File: config.mk
export PLATFORM = asap7
export DESIGN_NAME = uart_tx_peripheral
export DESIGN_NICKNAME = d
export VERILOG_FILES = /design/src/rtl/uart_tx_peripheral.sv
export SDC_FILE = /design/constraint.sdc
export NUM_CORES = 1
export LEC_CHECK = 0
export ABC_AREA = 1
export BUFFER_PORTS_ARGS = -buffer_cell BUFx2_ASAP7_75t_R
export CORE_MARGIN = 1.5
export CORE_UTILIZATION = 60
export CORNER = BC
export DETAILED_ROUTE_END_ITERATION = 10
export PLACE_DENSITY = 0.83
export SKIP_CTS_REPAIR_TIMING = 1
export SYNTH_ARGS = -nofsm -noshare
export SYNTH_HDL_FRONTEND = slang
export SYNTH_SLANG_ARGS = --single-unit
export TNS_END_PERCENT = 20
File: constraint.sdc
# times in ps, capacitances in fF
create_clock -name clock -period 620 [get_ports clock]
set_clock_uncertainty 5 [all_clocks]
set_input_delay 62 -clock clock [delete_from_list [all_inputs] [get_ports clock]]
set_output_delay 62 -clock clock [all_outputs]
set_load 1 [all_outputs]
File: src/rtl/uart_tx_peripheral.sv
// uart_tx_peripheral
//   Memory-mapped 8N1 UART transmitter. The CPU pushes bytes into a TX FIFO
//   through a 16-byte register window; a frame FSM paced by a down-counting
//   baud timer serialises them LSB first on uart_tx.
//
//   Register map (offset = bus_address[3:2]):
//     0 TXDATA   W: byte_enable[0] pushes write_data[7:0]; reads 0
//     1 STATUS   R: [0]full [1]empty [2]busy [3]overflow [15:8]count
//                W: byte_enable[0] with write_data[3]=1 clears overflow
//     2 DIVISOR  RW: clocks per bit, lanes 0/1 write [7:0]/[15:8]
//     3 reserved
//
//   Ports:
//     clock, reset       system clock, asynchronous active-high reset
//     bus_address        byte address; window selected on [31:4]
//     bus_write_data     lane-aligned write data
//     bus_byte_enable    byte lane enables
//     bus_read_enable    read strobe
//     bus_write_enable   write strobe
//     bus_read_data      combinational read data, 0 when not selected/reading
//     uart_tx            registered serial output, idle high
//     tx_irq             high while FIFO empty and FSM idle
//
//   state   | meaning
//   S_IDLE  | line high, waiting for FIFO data
//   S_START | start bit (low) for one bit period
//   S_DATA  | eight data bits, LSB first
//   S_STOP  | stop bit (high); chains directly into next frame if data waits
module uart_tx_peripheral #(
    parameter logic [31:0] BASE_ADDR     = 32'hFFFF_0000,
    parameter int          FIFO_DEPTH    = 8,
    parameter logic [15:0] DIVISOR_RESET = 16'd434
) (
    input  logic        clock,
    input  logic        reset,
    input  logic [31:0] bus_address,
    input  logic [31:0] bus_write_data,
    input  logic [3:0]  bus_byte_enable,
    input  logic        bus_read_enable,
    input  logic        bus_write_enable,
    output logic [31:0] bus_read_data,
    output logic        uart_tx,
    output logic        tx_irq
);

    localparam int PW = $clog2(FIFO_DEPTH);
    localparam int CW = PW + 1;
    localparam logic [CW-1:0] DEPTH_C = CW'(FIFO_DEPTH);

    typedef enum logic [1:0] {S_IDLE, S_START, S_DATA, S_STOP} state_t;

    state_t         r_state;
    logic [15:0]    r_baud;
    logic [2:0]     r_bit_idx;
    logic [7:0]     r_shift;
    logic           r_tx;

    logic [7:0]     r_fifo [FIFO_DEPTH];
    logic [PW-1:0]  r_wr_ptr;
    logic [PW-1:0]  r_rd_ptr;
    logic [CW-1:0]  r_count;
    logic           r_overflow;
    logic [15:0]    r_divisor;

    logic           w_sel;
    logic [1:0]     w_off;
    logic           w_wr_txdata;
    logic           w_wr_status;
    logic           w_wr_div;
    logic           w_clr_ovf;
    logic           w_empty;
    logic           w_full;
    logic           w_busy;
    logic           w_bit_end;
    logic           w_pop;
    logic           w_push;
    logic           w_drop;
    logic [15:0]    w_div_load;
    logic [7:0]     w_count8;
    logic [31:0]    w_read_data;
    logic           w_unused;

    assign w_sel       = (bus_address[31:4] == BASE_ADDR[31:4]);
    assign w_off       = bus_address[3:2];
    assign w_wr_txdata = w_sel && bus_write_enable && (w_off == 2'd0) && bus_byte_enable[0];
    assign w_wr_status = w_sel && bus_write_enable && (w_off == 2'd1);
    assign w_wr_div    = w_sel && bus_write_enable && (w_off == 2'd2);
    assign w_clr_ovf   = w_wr_status && bus_byte_enable[0] && bus_write_data[3];

    assign w_empty   = (r_count == '0);
    assign w_full    = (r_count == DEPTH_C);
    assign w_busy    = (r_state != S_IDLE);
    assign w_bit_end = (r_baud == 16'd0);

    // Pop happens when the FSM is ready to start a frame: from idle, or at the
    // last cycle of a stop bit so consecutive frames have no gap.
    assign w_pop  = !w_empty && ((r_state == S_IDLE) || ((r_state == S_STOP) && w_bit_end));
    assign w_push = w_wr_txdata && (!w_full || w_pop);
    assign w_drop = w_wr_txdata && w_full && !w_pop;

    // Reload value for the baud down-counter; a divisor of 0 behaves as 1.
    assign w_div_load = (r_divisor == 16'd0) ? 16'd0 : (r_divisor - 16'd1);

    assign w_count8 = 8'(r_count);
    assign uart_tx  = r_tx;
    assign tx_irq   = w_empty && (r_state == S_IDLE);

    assign w_unused = &{1'b0, bus_address[1:0], bus_write_data[31:16], bus_byte_enable[3:2]};

    always_comb begin
        w_read_data = 32'd0;
        if (w_sel && bus_read_enable) begin
            case (w_off)
                2'd1:    w_read_data = {16'd0, w_count8, 4'd0, r_overflow, w_busy, w_empty, w_full};
                2'd2:    w_read_data = {16'd0, r_divisor};
                default: w_read_data = 32'd0;
            endcase
        end
    end

    assign bus_read_data = w_read_data;

    always_ff @(posedge clock) begin
        if (w_push) begin
            r_fifo[r_wr_ptr] <= bus_write_data[7:0];
        end
    end

    always_ff @(posedge clock or posedge reset) begin
        if (reset) begin
            r_wr_ptr <= '0;
            r_rd_ptr <= '0;
            r_count  <= '0;
        end else begin
            if (w_push) begin
                r_wr_ptr <= r_wr_ptr + PW'(1);
            end
            if (w_pop) begin
                r_rd_ptr <= r_rd_ptr + PW'(1);
            end
            case ({w_push, w_pop})
                2'b10:   r_count <= r_count + CW'(1);
                2'b01:   r_count <= r_count - CW'(1);
                default: r_count <= r_count;
            endcase
        end
    end

    // A drop and a clear in the same cycle leave overflow set.
    always_ff @(posedge clock or posedge reset) begin
        if (reset) begin
            r_overflow <= 1'b0;
        end else if (w_drop) begin
            r_overflow <= 1'b1;
        end else if (w_clr_ovf) begin
            r_overflow <= 1'b0;
        end
    end

    always_ff @(posedge clock or posedge reset) begin
        if (reset) begin
            r_divisor <= DIVISOR_RESET;
        end else if (w_wr_div) begin
            if (bus_byte_enable[0]) begin
                r_divisor[7:0] <= bus_write_data[7:0];
            end
            if (bus_byte_enable[1]) begin
                r_divisor[15:8] <= bus_write_data[15:8];
            end
        end
    end

    // The baud counter is reloaded from the live divisor at the start of
    // every bit, so a divisor change only takes effect on the next bit.
    always_ff @(posedge clock or posedge reset) begin
        if (reset) begin
            r_state   <= S_IDLE;
            r_baud    <= 16'd0;
            r_bit_idx <= 3'd0;
            r_shift   <= 8'd0;
            r_tx      <= 1'b1;
        end else begin
            case (r_state)
                S_IDLE: begin
                    r_tx <= 1'b1;
                    if (w_pop) begin
                        r_shift <= r_fifo[r_rd_ptr];
                        r_baud  <= w_div_load;
                        r_tx    <= 1'b0;
                        r_state <= S_START;
                    end
                end
                S_START: begin
                    if (w_bit_end) begin
                        r_baud    <= w_div_load;
                        r_bit_idx <= 3'd0;
                        r_tx      <= r_shift[0];
                        r_state   <= S_DATA;
                    end else begin
                        r_baud <= r_baud - 16'd1;
                    end
                end
                S_DATA: begin
                    if (w_bit_end) begin
                        r_baud <= w_div_load;
                        if (r_bit_idx == 3'd7) begin
                            r_tx    <= 1'b1;
                            r_state <= S_STOP;
                        end else begin
                            r_shift   <= r_shift >> 1;
                            r_tx      <= r_shift[1];
                            r_bit_idx <= r_bit_idx + 3'd1;
                        end
                    end else begin
                        r_baud <= r_baud - 16'd1;
                    end
                end
                S_STOP: begin
                    if (w_bit_end) begin
                        if (w_pop) begin
                            r_shift <= r_fifo[r_rd_ptr];
                            r_baud  <= w_div_load;
                            r_tx    <= 1'b0;
                            r_state <= S_START;
                        end else begin
                            r_tx    <= 1'b1;
                            r_state <= S_IDLE;
                        end
                    end else begin
                        r_baud <= r_baud - 16'd1;
                    end
                end
                default: begin
                    r_tx    <= 1'b1;
                    r_state <= S_IDLE;
                end
            endcase
        end
    end

endmodule

---- Word-level counts from Yosys, hierarchy flattened ----
Memories as Yosys holds them, arrays and structs flattened.
Cells that the tools add are included.
storage, ports and cells
  register bits after elaboration ......... 57
  latch bits .............................. 0
  memory bits (writable) .................. 64
  bits in read-only memories .............. 0
  input port bits ......................... 72
  logic and storage cells ................. 105
  memories ................................ 1
memory list
  name    depth  bits a word  read ports  clocked after Yosys merged registers in  write ports  line  RTL
  r_fifo  8      8            1           0                                        1            58    logic [7:0] r_fifo [FIFO_DEPTH];
cells by class
  add/sub/neg operators ................... 7
  multiply operators ...................... 0
  div/mod/pow operators ................... 0
  magnitude comparators ................... 0
  eq/ne operators ......................... 16
  shift operators ......................... 0
  muxes and demuxes ....................... 34
  bitwise operators ....................... 0
  reduce and logical (&&, ||, !) cells .... 36
operators by type and width
  kind                                                  count
  2-to-1 mux 16 bit                                     4
  one-hot mux 16 bit (3 select lines)                   1
  logical NOT 16 bit                                    2
  2-to-1 mux 32 bit                                     1
  2-to-1 mux 8 bit                                      4
  one-hot mux 16 bit (2 select lines)                   1
  subtractor 16 x 1 -> 16 bit (second input constant)   2
  equality test 28 bit (second input constant)          1
  one-hot mux 8 bit (3 select lines)                    1
  logical AND 1 bit                                     14
  inequality test 2 bit (second input constant)         6
  2-to-1 mux 1 bit                                      10
  2-to-1 mux 2 bit                                      5
  adder 3 x 1 -> 3 bit (second input constant)          3
  2-to-1 mux 3 bit                                      3
  equality test 2 bit (second input constant)           4
  one-hot mux 2 bit (4 select lines)                    1
  one-hot mux 4 bit (2 select lines)                    1
  AND reduction 4 bit                                   2
  nonzero test 2 bit                                    4
  equality test 2 x 1 -> 1 bit (second input constant)  3
  one-hot mux 3 bit (2 select lines)                    1
  AND reduction 5 bit                                   1
  adder 4 x 1 -> 4 bit (second input constant)          1
  other kinds (12)                                      17

---- Logic depth before layout (Yosys ltp) ----
Gate-level depths: netlist of run 1.
  depth in word-level cells ............... 8
  gate-level depth with buffers ........... 13
  gate-level depth less buffers ........... 13

---- Worst setup path before layout of run 1 ----
No wires, ideal clock.
  kind .................................... reg2reg
  start ................................... register r_baud[0]
  end ..................................... register r_count[2]
  data arrival time ....................... 298.5 ps
  data required time ...................... 608.3 ps
  path slack .............................. 309.9 ps
  cell stages (with the launch flop) ...... 14
  period minus slack after synthesis ...... 310.1 ps
  cells stage by stage .................... DFFASRHQNx1 > NAND2x2 > NOR2x2 > NAND2x2 > OAI21x1 > NAND2x2 > NOR2x2 > NAND2x1 > INVx1 > FAx1 > XOR2x2 > NOR2x1 > AOI21x1 > OAI21x1
on the way
  word-level cells in the longest chain between the ends .. 8
RTL lines
  item                                                                      line  RTL
  start: declaration                                                        53    logic [15:0] r_baud;
  start signal: assignment                                                  188   r_baud <= w_div_load;
  start signal: assignment                                                  195   r_baud <= w_div_load;
  start signal: assignment                                                  200   r_baud <= r_baud - 16'd1;
  logical NOT 16 bit *                                                      93    assign w_bit_end = (r_baud == 16'd0);
  logical AND 1 bit *                                                       97    assign w_pop = !w_empty && ((r_state == S_IDLE) || ((r_state == S_STOP) && w_bit_end));
  logical OR 1 bit *                                                        97
  logical AND 1 bit *                                                       97
  logical OR 1 bit                                                          98    assign w_push = w_wr_txdata && (!w_full || w_pop);
  logical AND 1 bit                                                         98
  equality test 2 x 1 -> 1 bit or equality test 2 bit (tied branches)       141   case ({w_push, w_pop})
  one-hot mux 4 bit (2 select lines) or nonzero test 2 bit (tied branches)  -
  end signal: assignment                                                    142   2'b10: r_count <= r_count + CW'(1);
  end signal: assignment                                                    143   2'b01: r_count <= r_count - CW'(1);
  end signal: assignment                                                    144   default: r_count <= r_count;
  end: declaration                                                          61    logic [CW-1:0] r_count;
Every way passes the cells marked *; elsewhere a longest branch is shown, timed or not.
A chain may end at the register's enable or synchronous reset.

---- Worst setup path in the final report of run 1 ----
  start ................................... register r_state[0]
  end ..................................... register r_count[2]
on the way
  word-level cells in the longest chain between the ends .. 8
RTL lines
  item                                                                      line  RTL
  start: declaration                                                        52    state_t r_state;
  start signal: assignment                                                  177   r_state <= S_IDLE;
  start signal: assignment                                                  190   r_state <= S_START;
  start signal: assignment                                                  198   r_state <= S_DATA;
  equality test 2 bit                                                       97
  logical AND 1 bit                                                         97
  logical OR 1 bit *                                                        97
  logical AND 1 bit *                                                       97
  logical OR 1 bit                                                          98
  logical AND 1 bit                                                         98
  equality test 2 x 1 -> 1 bit or equality test 2 bit (tied branches)       141
  one-hot mux 4 bit (2 select lines) or nonzero test 2 bit (tied branches)  -
Marked as above.

==> results of run 1 <==
kinds of logic after synthesis:
kind of cell | synth area share, %
AO/OA/AOI/OAI | 31.2
AND/OR/NAND/NOR | 21.1
buffers and inverters | 8.41
flip-flops | 36.0
XOR/XNOR | 3.01
other | 0.0783
adder cells (fa/ha/maj) | 0.183
area by class of cell:
type                    count  area, um^2  share of cell area [%]
inverters                 130        5.82                    4.66
well taps                 100        2.92                    2.34
flip-flops and latches    121        40.3                    32.3
repair buffers             69        5.03                    4.03
tie cells                  73        3.19                    2.56
clock buffers              21        4.59                    3.68
clock inverters            11       0.991                   0.794
multi-input cells         583        62.0                    49.7
stage by stage:
| step | total power [W] | util (%) | instance area, um^2 | setup WS [ps] |
|---|---|---|---|---|
| 2_1_floorplan | 0.000267 | - | 115 | 310 |
| 6_report | 0.000629 | 68.0 | 125 | 229 |
| 3_5_place_dp | 0.000275 | 64.9 | 119 | 235 |
| 3_3_place_gp | 0.000275 | 64.9 | 119 | 238 |
| 4_1_cts | 0.000631 | 68.0 | 125 | 233 |
| 5_1_grt | 0.000642 | 68.0 | 125 | 214 |
sequential cells by signal (all words and copies together), names as in the netlist, 2 cells and up:
register and flops:
r_state 2, r_divisor 16, r_baud 16, r_shift 8, r_wr_ptr 3, r_bit_idx 3
r_rd_ptr 3, r_count 4, r_fifo 64
worst register-to-register path, stage delays in order (launching register included):
cell	delay (ps)
DFFASRHQNx1_ASAP7_75t_R	61
AND2x2_ASAP7_75t_R	43
NOR2x1_ASAP7_75t_R	41
INVx3_ASAP7_75t_R	22
NAND2x2_ASAP7_75t_R	30
NOR2x2_ASAP7_75t_R	40
NAND2x1_ASAP7_75t_R	44
INVx1_ASAP7_75t_R	15
FAx1_ASAP7_75t_R	20
XOR2x2_ASAP7_75t_R	32
NOR2x1_ASAP7_75t_R	11
AOI21x1_ASAP7_75t_R	13
OAI21x1_ASAP7_75t_R	9
where the power goes:
part | internal (W) | total (W) | switching (W)
sequential | 0.000244 | 0.000244 | 0.0000000000563
clock | 0.000221 | 0.000361 | 0.000140
combinational | 0.00000703 | 0.0000247 | 0.0000176
total | 0.000472 | 0.000629 | 0.000158
cells in the final DEF, fill, tap and decap left out, types with 10 or more instances in the layout:
cell	Yosys	routed
NAND2x1_ASAP7_75t_R	84	84
AO21x1_ASAP7_75t_R	100	100
BUFx2_ASAP7_75t_R	41	69
INVx1_ASAP7_75t_R	126	125
TIEHIx1_ASAP7_75t_R	1	57
NAND2x2_ASAP7_75t_R	12	12
AND3x1_ASAP7_75t_R	30	30
NOR2x1_ASAP7_75t_R	70	70
AOI21x1_ASAP7_75t_R	33	33
AND2x2_ASAP7_75t_R	20	20
TIELOx1_ASAP7_75t_R	1	16
NAND3x1_ASAP7_75t_R	11	11
BUFx10_ASAP7_75t_R	0	16
OAI21x1_ASAP7_75t_R	130	130
OA21x2_ASAP7_75t_R	13	13
DFFASRHQNx1_ASAP7_75t_R	57	57
DFFHQNx1_ASAP7_75t_R	64	64
AOI22x1_ASAP7_75t_R	10	10
XOR2x2_ASAP7_75t_R	20	20
per-layer routing:
layer / share of wire [%] / track usage [%] / up-vias
M1: - / - / 3070
M3: 50 / 20.1 / 480
M7: 0 / 0 / -
M6: 0 / 0 / 0
M2: 37 / 22.9 / 4356
M5: 2.3 / 2.27 / 0
M4: 10 / 2.96 / 57
final timing paths:
| kind | depth (start not counted) | endpoint | start |
|---|---|---|---|
| worst max-delay path | 12 | r_count[2] | r_state[0] |
| worst min-delay path | 3 | r_divisor[11] | bus_write_data[11] |
| worst max register to register | 12 | r_count[2] | r_state[0] |
| worst min register to register | 1 | r_fifo[3][0] | r_fifo[3][0] |
| max in group asynchronous | 2 | r_divisor[5] | reset |
| min in group asynchronous | 2 | r_shift[6] | reset |
==> results by stage, run 1 <==
CTS:
- TritonCTS built the clock tree.
- In this run the number of H-tree levels came out at 4.
- Counting the buffers created by CTS gives 17.
- The clock slew at the register clock pins of the worst setup and hold paths is 13 ps.
- Clock latency on the worst-skew pair, taken at its later pin, is 63 ps.
- No sink is reached through more buffers than the 2 on the longest clock path.
- The tree is rooted in a BUFx4_ASAP7_75t_R.
- The total clock sinks is roughly 120.

Route:
- The M2 layer wirelength in the final routing is 829 um.
- The initial detailed-routing violation count is 149.
- For this block, the routed nets add up to 2240 um of wire.
- The M3 wirelength from detailed routing is 1130 um.
- The total DRC errors in the routed layout is 0.
- The first detailed-routing pass ran for 4 iterations.
- The average wire per standard cell is 2.02 um.
- The routed layout has 7963 vias.
- The detailed-route vias per instance is 7.19.
- Once detail routing completed, the nets flagged for antenna violations numbered 0.
- The routed wire length on M4 is 232 um.

Synth:
- For this run, the number of Yosys warnings is 1.
- The share of the Yosys chip area taken by registers is 36.0%.
- The cell with the most instances after synthesis is OAI21x1_ASAP7_75t_R.
- By area the synthesized netlist is led by DFFASRHQNx1_ASAP7_75t_R 19%, DFFHQNx1_ASAP7_75t_R 17%, OAI21x1_ASAP7_75t_R 14%.
- Summing every instance area after synthesis gives 112 um^2.
- After synthesis the netlist holds a flip-flop and latch count of 121.
- The portion of synthesized cell area occupied by the leading cell type is between 10% and 20%.
- The commonest cells after synthesis are 130 x OAI21x1_ASAP7_75t_R, 126 x INVx1_ASAP7_75t_R, 100 x AO21x1_ASAP7_75t_R.
- The flip-flop cell with the highest count after synthesis is DFFHQNx1_ASAP7_75t_R.
- The post-synthesis average cell area is 0.127 um^2.
- The post-synthesis cell count is about 900.
- Summed over all instances, the cell type with the most area after synthesis is DFFASRHQNx1_ASAP7_75t_R.
- The number of unique standard cell types used by synthesis is 39.
- The fraction of registers with async set/reset is roughly 47%.

Critical path:
- In this design, the largest share of critical-path delay is due to simple AND/OR/NAND/NOR gates.
- The nature of the critical path endpoint is a flip-flop.
- The critical path contains buffers and inverters numbering 2 combined.
- The signal arrival time at the worst endpoint is 442 ps.
- The highest cell delay on the worst timing path is 61 ps.
- For the worst setup path, the data required time is 671 ps.
- On the critical path, the stage with the largest delay is an instance of DFFASRHQNx1_ASAP7_75t_R.
- The signal on the critical path passes through AND2x2, NOR2x1, INVx3, NAND2x2, NOR2x2, NAND2x1, INVx1, FAx1, XOR2x2, NOR2x1, AOI21x1, OAI21x1.
- The worst setup path is of the flip-flop to flip-flop kind.
- The register-to-register path setup slack is 229 ps.
- The critical path's most frequent cell is NOR2x1_ASAP7_75t_R.
- Along the worst path, the maximum fanout reaches 15.
- The startpoint kind of the worst setup timing path is a flip-flop.

Final layout:
- The antenna diode count is 0.
- Of the cells placed in the final design, the portion with a size suffix greater than 1 is 18.3%.
- In the final design database the tool counted between 1000 and 1500 nets.
- The count of cells in the finished layout, fillers not included, comes to 1108.
- The final-layout fill cell count is 964.
- The area growth from synthesis to layout is 11.7%.

GRT:
- The global-route usage over all layers is 9.92%.
- Entering global routing, the biggest net connects 58 pins.
- The via count of the first global-routing pass is 7215.
- The first global-routing pass estimated 3610 um of wire.
- The overflow left after global routing is 0.

Hold path:
- The worst hold path class is input port to flip-flop.

Floorplan:
- The core region area is 184 um^2.
- The floorplan step set the die height to 16.6 um.
- Pin placement for this block handled 106 I/O pins.
- The overall die area is ~280 um^2.
- The die span in x is 16.6 um.
- In this run the core area contains 50 standard-cell rows.
- The starting density of the core is approximately 60%.

Power and ir drop:
- The ratio of total power to cell area is 5040 nW/um^2.
- For this design the static power due to leakage is 78.2 nW.
- The worst-case IR drop observed on VDD is ~2.3 mV.

Timing:
- The post-route fraction of the period consumed by the critical path is 63.1%.
- The worst pin sits at a relative slew slack of 29.6%.
- On the final layout, the worst hold slack is between 5 and 6 ps.
- Based on the critical path, the design can be clocked at up to 2550 MHz.
- Setup violations remaining at the end of the flow were counted as 0.
- Subtracting the final worst setup slack from the clock period gives 391 ps.
- The total count of hold-check failures in the final report is 0.
- The actual transition at the worst max-transition pin is 225 ps.
- Setup repair after global routing left no endpoint under its margin.
- The max-slew violation count was 0.
- The setup TNS is 0 ps.

Outcome:
- The flow ran to the end, and the final reports show no timing, DRC or antenna violations.

Placed design:
- The count of buffers from port buffering is 69.
- The HPWL after detailed placement is between 1500 and 2000 um.
- Routability-driven placement finished with a final weighted congestion of 0.584.
- The cell count after placement is 1076.

Run:
- Max-cap violations in this run came to 0.
No activity file was read; power rests on OpenSTA's default activity.
==> run 2: changes to the inputs <==
Settings changed: CORE_UTILIZATION 60 to 59, PLACE_DENSITY 0.83 to 0.82.
Clock period 620 ps to 370 ps, I/O delays scaled along.
==> run 2 against run 1 <==
Sequential power increased by 67%. Largest power group unchanged. Cell area rose by 2.6%. Non-clock buffer count up 38. First-iteration DRC count is 32% higher.
==> results by stage, run 2 (synthesis results as in run 1) <==
Critical path:
- The register-to-register path setup slack is 35 ps (was 229 ps).
- The startpoint kind of the worst setup timing path is a flip-flop (unchanged).
- The source of the critical timing path is r_baud[0] (was r_state[0]).
- The origin of the critical flop-to-flop path is r_baud[0] (was r_state[0]).
- The critical path capture point was r_fifo[0][0] (was r_count[2]).
- The highest cell delay on the worst timing path is 56 ps (was 61 ps).
- The nature of the critical path endpoint is a flip-flop (unchanged).
- The critical path's most frequent cell is NAND2x2_ASAP7_75t_R (was NOR2x1_ASAP7_75t_R).
- The logic depth of the worst register-to-register path is 12 (unchanged).
- Series of cell instances along the critical path: NAND2x2, NOR2x2, NAND2x2, OAI21x1, NAND2x2, NAND2x2, INVx3, NOR2x2, NAND2x2, BUFx3, OAI21x1, OAI21x1 (was AND2x2, NOR2x1, INVx3, NAND2x2, NOR2x2, NAND2x1, INVx1, FAx1, XOR2x2, NOR2x1, AOI21x1, OAI21x1).
- The end of the worst register-to-register path is r_fifo[0][0] (was r_count[2]).
- The standard cell with the maximum stage delay on the critical path is DFFASRHQNx1_ASAP7_75t_R (unchanged).
- The data required time of the critical path was 412 ps (was 671 ps).
- The signal arrival time at the worst endpoint is 377 ps (was 442 ps).
- The maximum fanout along the worst path is 17 (was 15).
- The type of the worst setup path is flip-flop to flip-flop (unchanged).

Floorplan:
- The die span in x was 16.8 um (was 16.6 um).
- The core region area is 185 um^2 (was 184 um^2).
- The overall die area is 281 um^2 (was 277 um^2).
- The height of the chip is 16.8 um (was 16.6 um).
- The standard-cell row count is 50 (unchanged).
- The total I/O pin count is 106 (unchanged).
- The starting density of the core was 60.4% (was 60.8%).

Power and ir drop:
- The internal power consumption is 0.000815 W (was 0.000472 W).
- The switching share of power came to 24.7% (was 25.1%).
- The sequential fraction of design power is 37.7% (was 38.7%).
- The switching component of the power is 0.000267 W (was 0.000158 W).
- The power share of the combinational group is 4.3% (was 3.9%).
- The final total power is 0.00108 W (was 0.000629 W).
- The clock group share of total power was 58.0% (was 57.4%).
- The leakage power summed over all cells is 81.3 nW (was 78.2 nW).
- The ratio of total power to cell area was 8450 nW/um^2 (was 5040 nW/um^2).
- The worst supply voltage drop on vdd is 3.72 mV (was 2.29 mV).

Placed design:
- The final weighted congestion in routability-driven placement came to 0.579 (was 0.584).
- The half-perimeter wire length of the detailed placement result is 1720 um (was 1680 um).
- The cell count after placement is 1090 (was 1076).
- The count of buffers from port buffering came to 69 (unchanged).

Route:
- The routed wire length on M4 is 277 um (was 232 um).
- The total wire length after detailed routing is 2270 um (was 2240 um).
- The routed via count was 8129 (was 7963).
- The initial detailed-routing violation count was 196 (was 149).
- The total iterations of the first detailed-routing run is 4 (unchanged).
- The highest routing layer actually used is M5 (unchanged).
- The M3 wirelength from detailed routing came to 1110 um (was 1130 um).
- The M2 layer wirelength in the final routing is 818 um (was 829 um).
- The remaining antenna violation count after routing is 0 (unchanged).
- The detailed-route vias per instance came to 7.09 (was 7.19).
- The total DRC errors in the routed layout is 0 (unchanged).
- The average wire per standard cell is 1.98 um (was 2.02 um).

Timing:
- The number of endpoints failing setup at the final stage was 0 (unchanged).
- The tightest hold margin is 0.588 ps (was 5.59 ps).
- RSZ-0062 raised after global routing: no (unchanged).
- The setup TNS is 0 ps (unchanged).
- The post-route fraction of the period consumed by the critical path is 90.5% (was 63.1%).
- The actual transition at the worst max-transition pin is 153 ps (was 225 ps).
- The total count of hold-check failures in the final report is 0 (unchanged).
- The max-slew violation count is 0 (unchanged).
- The fmax is 2990 MHz (was 2550 MHz).
- The worst max-slew margin expressed relative to the limit is 52.2% (was 29.6%).
- The final critical path time including I/O delays and setup was 335 ps (was 391 ps).

CTS:
- The total clock buffers created by CTS is 17 (unchanged).
- The total clock sinks is 121 (unchanged).
- The worst-skew pair later-pin latency came to 63 ps (about the same).
- The total number of H-tree levels is 4 (unchanged).
- The buffer type at the clock tree root is BUFx4_ASAP7_75t_R (unchanged).
- The clock slew at the register clock pins of the worst setup and hold paths is 12 ps (was 13 ps).
- The buffer depth of the longest clock path is 2 (unchanged).
- The clock tree from TritonCTS is done (unchanged).

Final layout:
- The signed area change from the synthesized netlist to the final layout is 14.5% (was 11.7%).
- The flip-flop count of the largest register, all copies and words added is 64 (unchanged).
- The final-layout fill cell count is 1010 (was 964).
- The antenna diode count is 0 (unchanged).
- The post-layout instance count excluding filler cells is 1146 (was 1108).
- Top flop regs: r_fifo (64), r_baud (16), r_divisor (16) (unchanged).
- The register bank with the most flops is r_fifo (unchanged).
- Most frequent cells in the layout: 130 x OAI21x1_ASAP7_75t_R, 125 x INVx1_ASAP7_75t_R, 100 x AO21x1_ASAP7_75t_R (unchanged).
- The storage element area is 40.3 um^2 (unchanged).
- The share of final-layout standard cells stronger than drive strength 1 is 21.2% (was 18.3%).
- The number of nets at the end of the flow is 1106 (was 1068).
- The most common cell after layout, fill and taps aside is OAI21x1_ASAP7_75t_R (unchanged).
- The multi-input logic area is 62.0 um^2 (unchanged).
- The final cell utilization of the core is 69.1% (was 68.0%).

Outcome:
- Result of the run: finished, final reports clean (unchanged).

Run:
- The count of maximum capacitance violations came to 0 (unchanged).

GRT:
- The wire length of the first global-routing pass is 3580 um (was 3610 um).
- The via count of the first global-routing pass is 7319 (was 7215).
- The overflow left after global routing came to 0 (unchanged).
- The global-route usage over all layers is 9.73% (was 9.92%).
- The pin count of the biggest net entering global routing is 39 (was 58).

Hold path:
- The worst hold path class is input port to asynchronous set/reset pin (was input port to flip-flop).
run 2: worst min path at each step:
stage | from | to | cells past startpoint
2_1_floorplan | r_fifo[3][0] | r_fifo[3][0] | 1
3_3_place_gp | r_fifo[3][0] | r_fifo[3][0] | 1
3_5_place_dp | r_fifo[3][7] | r_fifo[3][7] | 1
4_1_cts | bus_write_data[11] | r_divisor[11] | 3
5_1_grt | bus_write_enable | r_overflow | 3
6_report | reset | r_bit_idx[1] | 2
run 2: through the flow:
stage | setup WS, ps | cell area (um^2)
after floorplan | 59.9 | 115
after global placement | 49.0 | 120
after detailed placement | 44.4 | 120
after CTS | 41.4 | 126
after global routing | 26.8 | 128
final | 35.2 | 128
run 2: layer usage:
metal,GRT usage (%),vias up
M1,-,3146
M2,22.0,4390
M3,19.4,526
M4,3.75,67
M5,2.23,0
M6,0,0
M7,0,-
run 2: power groups by stage:
stage	clock, W	sequential (W)	combinational, W
finish	0.000627	0.000408	0.0000466
detailed placement	0	0.000420	0.0000405
CTS	0.000629	0.000408	0.0000406
global route	0.000646	0.000408	0.0000492
floorplan	0	0.000420	0.0000268
global placement	0	0.000420	0.0000404
run 2: cell type report:
class,count,area share [%]
Sequential cell,121,31.5
Tie cell,73,2.49
Tap cell,100,2.28
Clock buffer,22,3.80
Clock inverter,10,0.729
Timing Repair Buffer,107,6.25
Inverter,130,4.54
Multi-Input combinational cell,583,48.4
run 2: worst max-delay path, delay by kind of cell, from the launching register on:
family / cells / cell delay [ps]
simple gates: 7 / 150
compound gates: 3 / 48
flops: 1 / 56
buf+inv: 2 / 43
